<file path="src/rtl/xnormaj_seq_ctrl.sv">
`default_nettype none
// ============================================================================
// Module   : xnormaj_seq_ctrl
// Brief    : Runs one M-bit XNOR-popcount-majority stage over K chunks, one
//            chunk per cycle, and reports the majority of chunk majorities.
// Revision : 1.0 - initial release
// ============================================================================
module xnormaj_seq_ctrl #(
    parameter int M      = 3,
    parameter int K      = 5,
    parameter int M_LOG2 = $clog2(M + 1),
    parameter int K_LOG2 = $clog2(K + 1)
) (
    input  logic              clk,
    input  logic              rst,
    input  logic              in_valid,
    output logic              in_ready,
    input  logic [M*K-1:0]    a,
    input  logic [M*K-1:0]    w,
    output logic              out_valid,
    input  logic              out_ready,
    output logic              out_m,
    output logic [K_LOG2-1:0] out_votes
);

    // Chunk index needs at least one bit even when K == 1.
    localparam int IDX_W = (K > 1) ? $clog2(K) : 1;

    localparam logic [1:0] c_idle = 2'd0;
    localparam logic [1:0] c_run  = 2'd1;
    localparam logic [1:0] c_done = 2'd2;

    localparam logic [IDX_W-1:0]  c_last  = IDX_W'(K - 1);
    localparam logic [M_LOG2-1:0] c_mhalf = M_LOG2'((M - 1) / 2);
    localparam logic [K_LOG2-1:0] c_khalf = K_LOG2'((K - 1) / 2);

    logic [1:0]        r_state;
    logic [1:0]        w_state_nxt;
    logic [M*K-1:0]    r_a;
    logic [M*K-1:0]    r_w;
    logic [IDX_W-1:0]  r_idx;
    logic [K_LOG2-1:0] r_votes;

    logic [M-1:0]      w_ca;
    logic [M-1:0]      w_cw;
    logic [M-1:0]      w_x;
    logic [M_LOG2-1:0] w_pop;
    logic              w_vote;

    always_ff @(posedge clk) begin
        if (rst) begin
            r_state <= c_idle;
        end else begin
            r_state <= w_state_nxt;
        end
    end

    always_comb begin
        w_state_nxt = r_state;
        case (r_state)
            c_idle:  if (in_valid) w_state_nxt = c_run;
            c_run:   if (r_idx == c_last) w_state_nxt = c_done;
            c_done:  if (out_ready) w_state_nxt = c_idle;
            default: w_state_nxt = c_idle;
        endcase
    end

    always_comb begin
        in_ready  = (r_state == c_idle);
        out_valid = (r_state == c_done);
        out_votes = out_valid ? r_votes : '0;
        out_m     = out_valid && (r_votes > c_khalf);
    end

    // Current chunk's agreement count and its majority vote.
    assign w_ca = r_a[M*int'(r_idx) +: M];
    assign w_cw = r_w[M*int'(r_idx) +: M];
    assign w_x  = w_ca ~^ w_cw;

    always_comb begin
        w_pop = '0;
        for (int i = 0; i < M; i++) begin
            w_pop = w_pop + M_LOG2'(w_x[i]);
        end
    end

    assign w_vote = (w_pop > c_mhalf);

    always_ff @(posedge clk) begin
        if (rst) begin
            r_a     <= '0;
            r_w     <= '0;
            r_idx   <= '0;
            r_votes <= '0;
        end else begin
            case (r_state)
                c_idle: begin
                    if (in_valid) begin
                        r_a     <= a;
                        r_w     <= w;
                        r_idx   <= '0;
                        r_votes <= '0;
                    end
                end
                c_run: begin
                    r_votes <= r_votes + K_LOG2'(w_vote);
                    if (r_idx != c_last) begin
                        r_idx <= r_idx + IDX_W'(1);
                    end
                end
                default: ;
            endcase
        end
    end

endmodule
`default_nettype wire
</file>
<file path="config.mk">
export PLATFORM = ihp-sg13g2
export DESIGN_NAME = xnormaj_seq_ctrl
export DESIGN_NICKNAME = d
export VERILOG_FILES = /design/src/rtl/xnormaj_seq_ctrl.sv
export SDC_FILE = /design/constraint.sdc
export NUM_CORES = 1
export LEC_CHECK = 0
export BUFFER_PORTS_ARGS = -buffer_cell sg13g2_buf_4
export CAP_MARGIN = 30
export CORE_MARGIN = 20
export CORE_UTILIZATION = 61
export CTS_BUF_LIST = sg13g2_buf_4
export DETAILED_ROUTE_END_ITERATION = 10
export PLACE_DENSITY = 0.88
export SETUP_SLACK_MARGIN = 0.4
export SLEW_MARGIN = 40
export SYNTH_ARGS = -nofsm -noshare
export SYNTH_HDL_FRONTEND = slang
export SYNTH_SLANG_ARGS = --single-unit
</file>
<file path="constraint.sdc">
create_clock -name clk -period 2.8 [get_ports clk]
set_input_delay 0.7 -clock clk [delete_from_list [all_inputs] [get_ports clk]]
set_output_delay 0.7 -clock clk [all_outputs]
set_load 0.01 [all_outputs]
</file>
Yosys cells after proc, flatten, opt, wreduce, memory -nomap -nowiden:

Index checks and enable logic that the tools add are counted.

* bits in registers: 38
* logic and storage cells: 39
* input bits: 34

* add/sub/neg operators: 4
* equal/unequal tests: 8
* multipliers: 1
* bitwise logic cells: 1
* reduce and logical (&&, ||, !) cells: 7
* order comparisons: 2
* mux-type cells: 9
* shift operators: 2

Operator list (number)
* $shiftx A15 B32 Y3: 1
* $shiftx A15 B6 Y3: 1
* $pmux W3 S2: 2
* $mux W3: 3
* $mux W2: 3
* $ne A2 B2 Y1 const B: 3
* $pmux W2 S3: 1
* $reduce_and A3 Y1: 2
* $mul A2 B3 Y5 const A: 1
* $reduce_and A2 Y1: 2
* $add A3 B1 Y3: 1
* $add A3 B1 Y3 const B: 1
* $eq A3 B3 Y1 const B: 1
* $gt A3 B2 Y1 const B: 1
* $ne A3 B3 Y1 const B: 1
* $xnor A3 B3 Y3: 1
* $add A1 B1 Y2: 1
* $add A2 B1 Y2: 1
* $eq A2 B1 Y1 const B: 1
* $eq A2 B2 Y1 const B: 1
* $gt A2 B1 Y1 const B: 1
* $logic_not A2 Y1: 1
* $ne A2 B1 Y1 const B: 1
* $reduce_bool A2 Y1: 1
* $logic_and A1 B1 Y1: 1

Logic depth before layout (Yosys ltp):

Gate-level depths: netlist (run 1).

* word-level depth: 8
* mapped depth: 7

Least setup slack after synthesis (run 1):

OpenSTA, ideal clock, no wires.

* path type: register -> output
* start point: register r_state[1]
* end point: output out_m
* stages on the path, launching flop included: 4
* data required time: 2100 ps
* path buffers: 0
* setup slack: 1424 ps
* data arrival time: 676 ps
* cell sequence: dfrbpq_1 nor2b_1 and2_1 a21o_1

* word-level cells in the longest chain between the ends: 2

Ends and longest elaborated chain
* start: declaration: line 37 `logic [1:0] r_state;`
* start signal: assignment: line 52 `r_state <= c_idle;`
* start signal: assignment: line 54 `r_state <= w_state_nxt;`
* $eq A2 B2 Y1: line 70 `out_valid = (r_state == c_done);`
* named net out_valid: line 20 `output logic out_valid,`
* $logic_and A1 B1 Y1: line 72 `out_m = out_valid && (r_votes > c_khalf);`
* end: declaration: line 22 `output logic out_m,`

The timed path passes the listed nets, and every way through them passes these cells.

Final worst setup path (run 1):

* start point: register r_state[1]
* end point: output out_m

* word-level cells in the longest chain between the ends: 2

Ends and longest elaborated chain (line)
* $eq A2 B2 Y1: 70
* $logic_and A1 B1 Y1: 72

No other way between the ends.

==> key figures, run 1 <==
Place
  – GPL Wtd Cong: 0.496
  – Post-DP HPWL: 5310 um
  – IO Port Bufs: 39

Global route
  – First-pass GRT wire length: 10700 um
  – Initial antenna violation count: 0
  – Largest net degree at the start of global routing: 9
  – Total GRT Usage: 7.06%
  – Global route overflow: 0
  – Vias in the first global route: 1699

Floorplanning
  – Die Y: roughly 120 um
  – Site Rows: 19
  – Die Width: roughly 120 um
  – I/O pin total: 40
  – Tap cells: 0
  – Die area: 13600 sq um
  – Initial Utilization: about two thirds
  – Core box area: 5480 sq um

CTS
  – Setup bufs post-CTS: 0
  – Hold_buf cts: 0
  – H-tree Lvls: 3
  – Worst skew pair latency: 0.22 ns
  – Num CTS Buffers: 9
  – Clk buf depth: 2
  – Post-CTS resize count: 0
  – CTS tree: done
  – Register clock-pin slew on the reported worst setup and hold paths: 0.04 ns
  – CTS root buf: buf_4
  – Clk sinks: 38

Finish
  – Filler cells: 211
  – Nets: between 300 and 400
  – Multi-input gate area: 1530 sq um
  – Synthesis-to-layout area growth: 25.7%
  – Share of layout cells above drive strength 1: 16.2%
  – Antenna Diode Count: 0
  – FF/Latch Area: 1860 sq um

Timing
  – Max Clk Rate: 0.596 GHz
  – Setup tns final: 0 ns
  – Count of final hold-check violations: 0
  – Min Clock Period, post-route: 1.68 ns
  – Final Skew: 0.00622 ns
  – Max-slew violation count: 0
  – RSZ-0062 raised after global routing: no
  – Max-fanout violation count: 0
  – Setup violations, final: 0
  – Worst slew margin: 90.3%
  – Final period util: 59.9%
  – Slew @ Worst Pin: approximately 0.24 ns
  – Hold Slack: 0.311 ns

Critical path
  – Worst-path fanout max: 5
  – R2R Setup Slk: 1.44 ns
  – Slowest cell on crit path: dfrbpq_1
  – Crit-path max cell delay: 0.21 ns
  – CP Buf/Inv Count: 1
  – Worst reg2reg path startpoint: r_idx[1]
  – R2r endpoint: r_votes[2]
  – FF-to-FF path depth: 7
  – Startpoint types: register
  – Delay-heaviest family, CP: simple AND/OR/NAND/NOR gates
  – Worst EP required: 2.10 ns
  – Worst Setup End Kind: output port
  – Cell Chain, Critical Path: nor2b_1 > and2_1 > a21o_1 > buf_4
  – Arrival @ worst endpoint: 0.98 ns
  – Crit path kind: register to output port

Logic synthesis
  – Mapped Cells: 219
  – Synthesis warning total: 1
  – Yosys top cell area share: 52.0%
  – Synth unique cells: 25
  – Post-Syn Area: approximately 3600 sq um
  – Synth area leaders: dfrbpq_1, nand2_1, a21oi_1
  – Count leader, synth: nand2_1
  – Post-synth top cells: nand2_1, a21oi_1, dfrbpq_1
  – Number of synthesized register bits: 38
  – Cell taking the most area after synthesis: dfrbpq_1
  – Ys flop type: dfrbpq_1
  – Sequential share of the synthesized area: 52.0%
  – Avg Cell Area, Syn: 16.4 sq um

Worst hold path
  – Worst Hold End: r_w[1]
  – Worst Min Path Start: r_w[1]
  – Hold/Removal Path Class: register to register
  – Depth of the worst hold-timing path: 2

Detailed routing
  – First DRT Iteration DRCs: 112
  – Drt total wl: 6500 um
  – Drt pass-1 iters: 5
  – Via/cell ratio: around 5.4
  – DRC Markers: 0
  – Detail Route Antenna Nets: 0
  – WL/cell: 21.1 um
  – Via Count: between 1500 and 2000

Power and ir drop
  – Peak supply drop: 0.00157 V
  – Pwr dens: 254 nW/um^2
  – Leakage: 91.3 nW

Status
  – Outcome: finished, final reports clean

Flow run
  – MaxCap Viol Count: 0
## worst register-to-register path, stage delays in order (launching register included)
cell      delay (ns)
dfrbpq_1        0.25
buf_1           0.19
nor2_2          0.11
a22oi_1         0.09
a221oi_1        0.12
o21ai_1         0.17
nand4_1         0.15
mux2_1          0.16
## power by group
part / switching (mW) / internal (mW)
combinational: 0.0609 / 0.0570
clock: 0.123 / 0.120
sequential: 0.0147 / 0.770
total: 0.198 / 0.947
## per-stage QoR
step	std cells	setup slack [ns]	power [mW]	utilization, %	cell area, sq um
after floorplan	256	1.42	0.864	-	3850
after global placement	297	1.19	0.905	79.5	4360
after detailed placement	297	1.10	0.910	79.5	4360
after CTS	308	1.09	1.15	82.1	4500
after global routing	308	1.03	1.18	82.1	4500
final	308	1.12	1.15	82.1	4500
## layout by cell type (no fill, tap or decap), types with 4 or more instances in the layout
master,Yosys,final
a21oi_1,38,38
and2_1,9,9
buf_1,11,16
buf_4,0,48
dfrbpq_1,38,38
nand2_1,63,63
nand3_1,4,4
nor2_1,10,10
o21ai_1,5,5
tiehi,1,38
xnor2_1,6,6
xor2_1,9,9
## metal layers
metal | part of all wire (%) | GRT usage (%) | wire length (um)
Metal3 | 37 | 9.42 | 2400
Metal4 | 3.0 | 0 | 193
Metal5 | 0 | 0 | 0
Metal2 | 60 | 20.3 | 3910
## kinds of logic (layout without fill, tap and decap cells)
| family | count (synthesis) | in the layout | share of synthesized area, % |
|---|---|---|---|
| XOR/XNOR | 15 | 15 | 6.08 |
| AND/OR/NAND/NOR | 98 | 98 | 21.5 |
| AO/OA/AOI/OAI | 48 | 48 | 12.7 |
| multiplexers | 4 | 4 | 2.58 |
| other | 1 | 38 | 0.203 |
| flip-flops | 38 | 38 | 52.0 |
| buffers and inverters | 15 | 67 | 4.96 |
## cell type report
type	count	share of cell area, %
flip-flops and latches	38	41.4
clock buffers	9	2.90
inverters	1	0.121
tie cells	38	6.13
multi-input cells	165	34.1
repair buffers	55	15.2
clock inverters	2	0.242
## sequential cells by signal (all words and copies together), names as in the netlist
signal / count
r_idx: 3
r_state: 2
r_w: 15
r_a: 15
r_votes: 3
## worst max path at each step
stage | start | cells past startpoint | end | slack [ns]
after global routing | r_state[1] | 4 | out_m | 1.03
final | r_state[1] | 4 | out_m | 1.12
after detailed placement | in_valid | 7 | r_a[9] | 1.10
after global placement | in_valid | 6 | r_a[3] | 1.19
after floorplan | r_state[1] | 3 | out_m | 1.42
after CTS | r_state[1] | 4 | out_m | 1.09
No activity file was read; power rests on OpenSTA's default activity.
==> run 2, diff against run 1 <==
--- a/config.mk
+++ b/config.mk
@@ -5,13 +5,15 @@
 export SDC_FILE = /design/constraint.sdc
 export NUM_CORES = 1
 export LEC_CHECK = 0
+export ABC_AREA = 1
 export BUFFER_PORTS_ARGS = -buffer_cell sg13g2_buf_4
 export CAP_MARGIN = 30
+export CORE_ASPECT_RATIO = 0.6
 export CORE_MARGIN = 20
-export CORE_UTILIZATION = 61
+export CORE_UTILIZATION = 57
 export CTS_BUF_LIST = sg13g2_buf_4
 export DETAILED_ROUTE_END_ITERATION = 10
-export PLACE_DENSITY = 0.88
+export PLACE_DENSITY = 0.83
 export SETUP_SLACK_MARGIN = 0.4
 export SLEW_MARGIN = 40
 export SYNTH_ARGS = -nofsm -noshare
==> constraint.sdc (replaced) <==
create_clock -name clk -period 1.55 [get_ports clk]
set_input_delay 0.3875 -clock clk [delete_from_list [all_inputs] [get_ports clk]]
set_output_delay 0.3875 -clock clk [all_outputs]
set_load 0.01 [all_outputs]
==> key figures, run 2 <==
Power and ir drop
  – Leakage: about 90 nW
  – Peak supply drop: 0.00692 V
  – Pwr dens: 435 nW/um^2

Critical path
  – Cell mode on critical path: nand2_2
  – Cell Chain, Critical Path: buf_1 > buf_2 > nand3_1 > nand2_1 > nor2_2 > o21ai_1 > nand2_2 > nand2_2 > nand2_2 > nand2_2 > nand2_2 > nor2_2 > nand2_2 > nand2_1 > nor2b_2
  – Worst EP required: 1.67 ns
  – Worst-path fanout max: 4
  – Crit path kind: register to register
  – Arrival @ worst endpoint: 1.51 ns
  – Worst reg2reg path startpoint: r_idx[0]
  – Crit-path max cell delay: 0.22 ns
  – Slowest cell on crit path: dfrbpq_2
  – Worst Setup End Kind: register
  – Worst setup path startpoint: r_idx[0]
  – Startpoint types: register

Logic synthesis
  – Synthesis warning total: 1
  – Number of synthesized register bits: 38
  – Mapped Cells: roughly 270
  – Synth area leaders: dfrbpq_1, a21oi_1, o21ai_1
  – Post-synth top cells: inv_1, dfrbpq_1, a21oi_1
  – Synth unique cells: 23
  – Count leader, synth: inv_1
  – Post-Syn Area: 3740 sq um
  – Avg Cell Area, Syn: between 10 and 15 sq um
  – Ys flop type: dfrbpq_1
  – Cell taking the most area after synthesis: dfrbpq_1
  – Sequential share of the synthesized area: 49.7%
  – Yosys top cell area share: 49.7%

Finish
  – Antenna Diode Count: 0
  – Multi-input gate area: ~1600 sq um
  – Share of layout cells above drive strength 1: around a quarter
  – Biggest regs: r_a: 15 flops, r_w: 15 flops
  – Filler cells: 215
  – Most frequent cells in the layout: buf_4, inv_1, tiehi, a21oi_1
  – Fin util: between 80% and 90%
  – FF/Latch Area: approximately 1900 sq um
  – Commonest non-fill, non-tap cell in the layout: buf_4
  – Nets: 420
  – Synthesis-to-layout area growth: 36.2%
  – Non-Filler Instances: just under 400

CTS
  – Worst skew pair latency: 0.23 ns
  – Clk sinks: 38
  – CTS root buf: buf_4
  – H-tree Lvls: 3
  – Register clock-pin slew on the reported worst setup and hold paths: 0.04 ns
  – Clk buf depth: 2
  – Hold_buf cts: 0
  – Num CTS Buffers: 9
  – CTS tree: done

Timing
  – Max-slew violation count: 0
  – Final Skew: 0.00464 ns
  – Max-fanout violation count: 0
  – Final period util: between 80% and 90%
  – Worst slew margin: between 90% and 100%
  – RSZ-0062 raised after global routing: yes
  – Min Clock Period, post-route: 1.39 ns
  – Max Clk Rate: roughly 0.72 GHz
  – Setup violations, final: 0
  – Setup tns final: 0 ns
  – Slew @ Worst Pin: between 0.15 and 0.2 ns
  – Count of final hold-check violations: 0
  – Hold Slack: 0.295 ns

Detailed routing
  – Metal3 Routed Length: 3800 um
  – Via Count: 2050
  – Via/cell ratio: 5.26
  – Metal4 wire len: 282 um
  – Detail Route Antenna Nets: 0
  – First DRT Iteration DRCs: 131
  – Drt pass-1 iters: 4
  – DRC Markers: 0
  – WL/cell: 20.2 um
  – Drt total wl: 7890 um
  – Metal2 wire length: 3810 um

Global route
  – Grt Metal3 use: 12.9%
  – GR peak layer: Metal2
  – GRT Metal2 Usage: a little under a fifth
  – First-pass GRT wire length: about 13000 um
  – Global route overflow: 0
  – Grt Metal4 use: 0%
  – Total GRT Usage: 7.63%
  – Largest net degree at the start of global routing: 9
  – Initial antenna violation count: 0
  – Vias in the first global route: 2129

Floorplanning
  – Core box area: approximately 5900 sq um
  – Die area: 14900 sq um
  – Die Y: slightly above 100 um
  – Site Rows: 15
  – Tap cells: 0
  – Initial Utilization: 63.4%
  – Die Width: approximately 140 um
  – I/O pin total: 40

Flow run
  – MaxCap Viol Count: 0

Place
  – Placed instance count: 356
  – Post-DP HPWL: approximately 6000 um
  – GPL Wtd Cong: 0.528
  – IO Port Bufs: 39

Worst hold path
  – Hold/Removal Path Class: register to register
  – Worst Min Path Start: r_w[0]

Status
  – Outcome: finished, final reports clean
[run 2: cell types whose count changed in the layout (fill, tap and decap cells not counted), sizes merged, moves of 4 or more]
cell and delta:
nand2 -25, o21ai +30, xnor2 -4, buf +24, nand3 +9, nor3 +4, inv +48, and2 -9
xor2 -9, nor2 +20, nor2b +5
[run 2: report_power, final]
group | internal [mW] | switching, mW
sequential | 1.41 | 0.0305
combinational | 0.138 | 0.181
clock | 0.224 | 0.232
[run 2: kinds of logic (layout without fill, tap and decap cells)]
| family | after synthesis | after routing | synth area share, % |
|---|---|---|---|
| DFF | 38 | 38 | 49.7 |
| xor gates and xnor gates | 2 | 2 | 0.775 |
| other | 1 | 38 | 0.194 |
| buffers and inverters | 57 | 139 | 9.45 |
| AOI/OAI and AO/OA | 76 | 76 | 18.8 |
| and+or+nand+nor | 97 | 97 | 21.0 |
[run 2: stage by stage]
step / instance area (sq um) / power [mW] / worst slack [ns]
floorplan: 4020 / 1.61 / 0.332
global placement: 4640 / 1.72 / 0.104
detailed placement: 4640 / 1.72 / 0.0791
CTS: 5010 / 2.20 / 0.225
global route: 5100 / 2.30 / 0.0430
finish: 5100 / 2.22 / 0.159
[run 2: metal layers]
metal   vias up  part of all wire, %
Metal1     1094                    -
Metal2      898                   48
Metal3       58                   48
Metal5        -                    0
Metal4        0                  3.6
[run 2: layout make-up]
class / count / share of cell area (%)
Inverter: 45 / 5.02
Sequential cell: 38 / 36.6
Clock inverter: 6 / 0.640
Multi-Input combinational cell: 175 / 31.7
Timing Repair Buffer: 79 / 18.1
Tie cell: 38 / 5.41
Clock buffer: 9 / 2.56
[run 2: worst paths after layout]
kind / cells past startpoint / slack, ns / to
worst max-delay path: 15 / 0.16 / r_votes[2]
worst min-delay path: 2 / 0.29 / r_w[0]
worst max register to register: 15 / 0.16 / r_votes[2]
worst min register to register: 2 / 0.29 / r_w[0]
[run 2: what timing repair did]
item / 4_1_cts / 5_1_grt
setup buffers: 12 / 7
hold endpoints to repair: 0 / 0
pin swaps: 11 / 10
endpoints found under the setup margin: 8 / 28
resized for setup: 29 / 12
[run 2: worst max-delay path: cells and delay by family, from the launching register on]
| family | cells | cell delay (ns) |
|---|---|---|
| and+or+nand+nor | 12 | 0.77 |
| DFF | 1 | 0.22 |
| AOI/OAI and AO/OA | 1 | 0.12 |
| buffers and inverters | 2 | 0.18 |
==> run 3, diff against run 2 <==
--- a/config.mk
+++ b/config.mk
@@ -14,7 +14,7 @@
 export CTS_BUF_LIST = sg13g2_buf_4
 export DETAILED_ROUTE_END_ITERATION = 10
 export PLACE_DENSITY = 0.83
-export SETUP_SLACK_MARGIN = 0.4
+export SETUP_SLACK_MARGIN = 0.02
 export SLEW_MARGIN = 40
 export SYNTH_ARGS = -nofsm -noshare
 export SYNTH_HDL_FRONTEND = slang
==> key figures, run 3 (synthesized netlist as in run 2, its figures left out) <==
Place
  – Post-DP Area: between 4000 and 5000 sq um
  – Post-DP HPWL: a little under 6000 um
  – IO Port Bufs: 39
  – Post-place setup slack: 0.00807 ns
  – GPL Wtd Cong: 0.519

Power and ir drop
  – Psw: 0.406 mW
  – Switching Share: 18.9%
  – Leakage: between 90 and 100 nW
  – Clock power frac: 20.1%
  – Total internal power: about 1.7 mW
  – Peak supply drop: 0.00785 V
  – Pwr dens: roughly 450 nW/um^2
  – Design Power: 2.15 mW
  – Comb power frac: 12.9%
  – Sequential Power Share: 67.1%

Timing
  – RSZ-0062 raised after global routing: no
  – Max Clk Rate: approximately 0.69 GHz
  – Min Clock Period, post-route: 1.45 ns
  – Worst slew margin: 89.5%
  – Count of final hold-check violations: 0
  – Final Skew: 0.00522 ns
  – Slew @ Worst Pin: 0.264 ns
  – Final worst setup slack: 0.104 ns
  – Max-fanout violation count: 0
  – Setup violations, final: 0
  – Max-slew violation count: 0
  – Final period util: 93.3%
  – Setup tns final: 0 ns

Finish
  – Biggest regs: r_a: 15 flops, r_w: 15 flops
  – Multi-input gate area: 1530 sq um
  – Antenna Diode Count: 0
  – Synthesis-to-layout area growth: 28.5%
  – Commonest non-fill, non-tap cell in the layout: buf_4
  – Final Instance Area: 4810 sq um
  – Fin util: between 80 and 90%
  – Most frequent cells in the layout: buf_4, inv_1, tiehi, a21oi_1, dfrbpq_1
  – Share of layout cells above drive strength 1: 18.2%
  – Filler cells: 275
  – FF/Latch Area: 1870 sq um
  – Nets: 402

Floorplanning
  – Site Rows: 15
  – Core box area: about 5900 sq um
  – I/O pin total: 40
  – Die Width: about 140 um
  – Tap cells: 0
  – Initial Utilization: a little under two thirds
  – Die area: 14900 sq um
  – Die Y: 103 um

CTS
  – H-tree Lvls: 3
  – Clk buf depth: 2
  – Clk sinks: 38
  – Worst skew pair latency: 0.22 ns
  – CTS tree: done
  – CTS root buf: buf_4
  – Num CTS Buffers: 9
  – Register clock-pin slew on the reported worst setup and hold paths: 0.04 ns

Detailed routing
  – Via Count: 1976
  – DRC Markers: 0
  – Drt pass-1 iters: 4
  – Detail Route Antenna Nets: 0
  – Drt total wl: around 7300 um
  – Via/cell ratio: 5.37
  – WL/cell: 19.9 um
  – First DRT Iteration DRCs: 115

Worst hold path
  – Worst Hold End: r_a[11]
  – Worst Min Path Start: r_a[11]
  – Depth of the worst hold-timing path: 2
  – Hold/Removal Path Class: register to register

Critical path
  – Startpoint types: register
  – FF-to-FF path depth: 13
  – Worst-path fanout max: 7
  – R2R Setup Slk: 0.10 ns
  – Worst reg2reg path startpoint: r_idx[0]
  – R2r endpoint: r_votes[2]
  – Worst Setup End Kind: register
  – Arrival @ worst endpoint: 1.55 ns
  – Crit path kind: register to register
  – Worst EP required: 1.66 ns

Global route
  – Grt Metal4 use: 0%
  – Initial antenna violation count: 0
  – GRT Metal2 Usage: 16.0%
  – Global route overflow: 0
  – Grt Metal3 use: 12.9%
  – Largest net degree at the start of global routing: 9
  – GR peak layer: Metal2
  – Total GRT Usage: under 10%
  – Vias in the first global route: 2003
  – First-pass GRT wire length: 11800 um

Flow run
  – MaxCap Viol Count: 0

Status
  – Outcome: finished, final reports clean
==> run 3: changes by cell type in the layout (fill, tap and decap cells not counted), sizes merged <==
| cell | change |
|---|---|
| buf | -18 |
| inv | -4 |
==> run 3: cell type report <==
class | instances | share of cell area, %
multi-input cells | 175 | 31.7
clock inverters | 2 | 0.226
tie cells | 38 | 5.73
clock buffers | 9 | 2.71
flip-flops and latches | 38 | 38.8
repair buffers | 61 | 15.6
inverters | 45 | 5.24
==> run 3: worst max-delay path by stage <==
stage / from / end / slack, ns / cells after the start
detailed placement: r_idx[0] / r_votes[2] / 0.008 / 16
floorplan: r_idx[0] / r_votes[2] / 0.32 / 13
global route: r_idx[0] / r_votes[2] / 0.01 / 13
finish: r_idx[0] / r_votes[2] / 0.10 / 13
global placement: r_idx[0] / r_votes[2] / 0.09 / 16
CTS: r_idx[1] / r_votes[2] / 0.03 / 17
==> run 3: what timing repair did <==
action | 4_1_cts | 5_1_grt
setup endpoints to repair | 1 | 3
hold buffers | 0 | 0
pin swaps | 0 | 2
setup buffers | 0 | 2
gates cloned | 0 | 0
gates resized for setup | 1 | 6
==> run 3: worst max-delay path, stage by stage, from the launching register on <==
cell and delay (ns):
dfrbpq_2 0.22, nor2_2 0.14, inv_4 0.06, nor2_2 0.15, nand2_1 0.08, nor2b_1 0.09
xnor2_1 0.12, nand2_2 0.09, nand2_2 0.05, nand2_2 0.07, nor2_2 0.09, nand2_2 0.06
nand2_1 0.04, nor2b_2 0.09
==> run 3: metrics by stage <==
stage	hold WS, ns	std cells
floorplan	0.265	308
finish	0.291	368
detailed placement	0.280	355
global placement	0.281	355
global route	0.288	368
CTS	0.293	366
==> run 3: routing by layer <==
| layer | vias up | wire, um |
|---|---|---|
| Metal1 | 1055 | - |
| Metal3 | 57 | 3730 |
| Metal2 | 860 | 3240 |
| Metal5 | - | 29 |
| Metal4 | 4 | 318 |
==> run 3: power by group through the flow <==
stage / combinational, mW / sequential [mW] / clock (mW)
floorplan: 0.169 / 1.44 / 0
global placement: 0.257 / 1.45 / 0
detailed placement: 0.266 / 1.46 / 0
CTS: 0.269 / 1.44 / 0.442
global route: 0.308 / 1.45 / 0.485
finish: 0.276 / 1.44 / 0.431
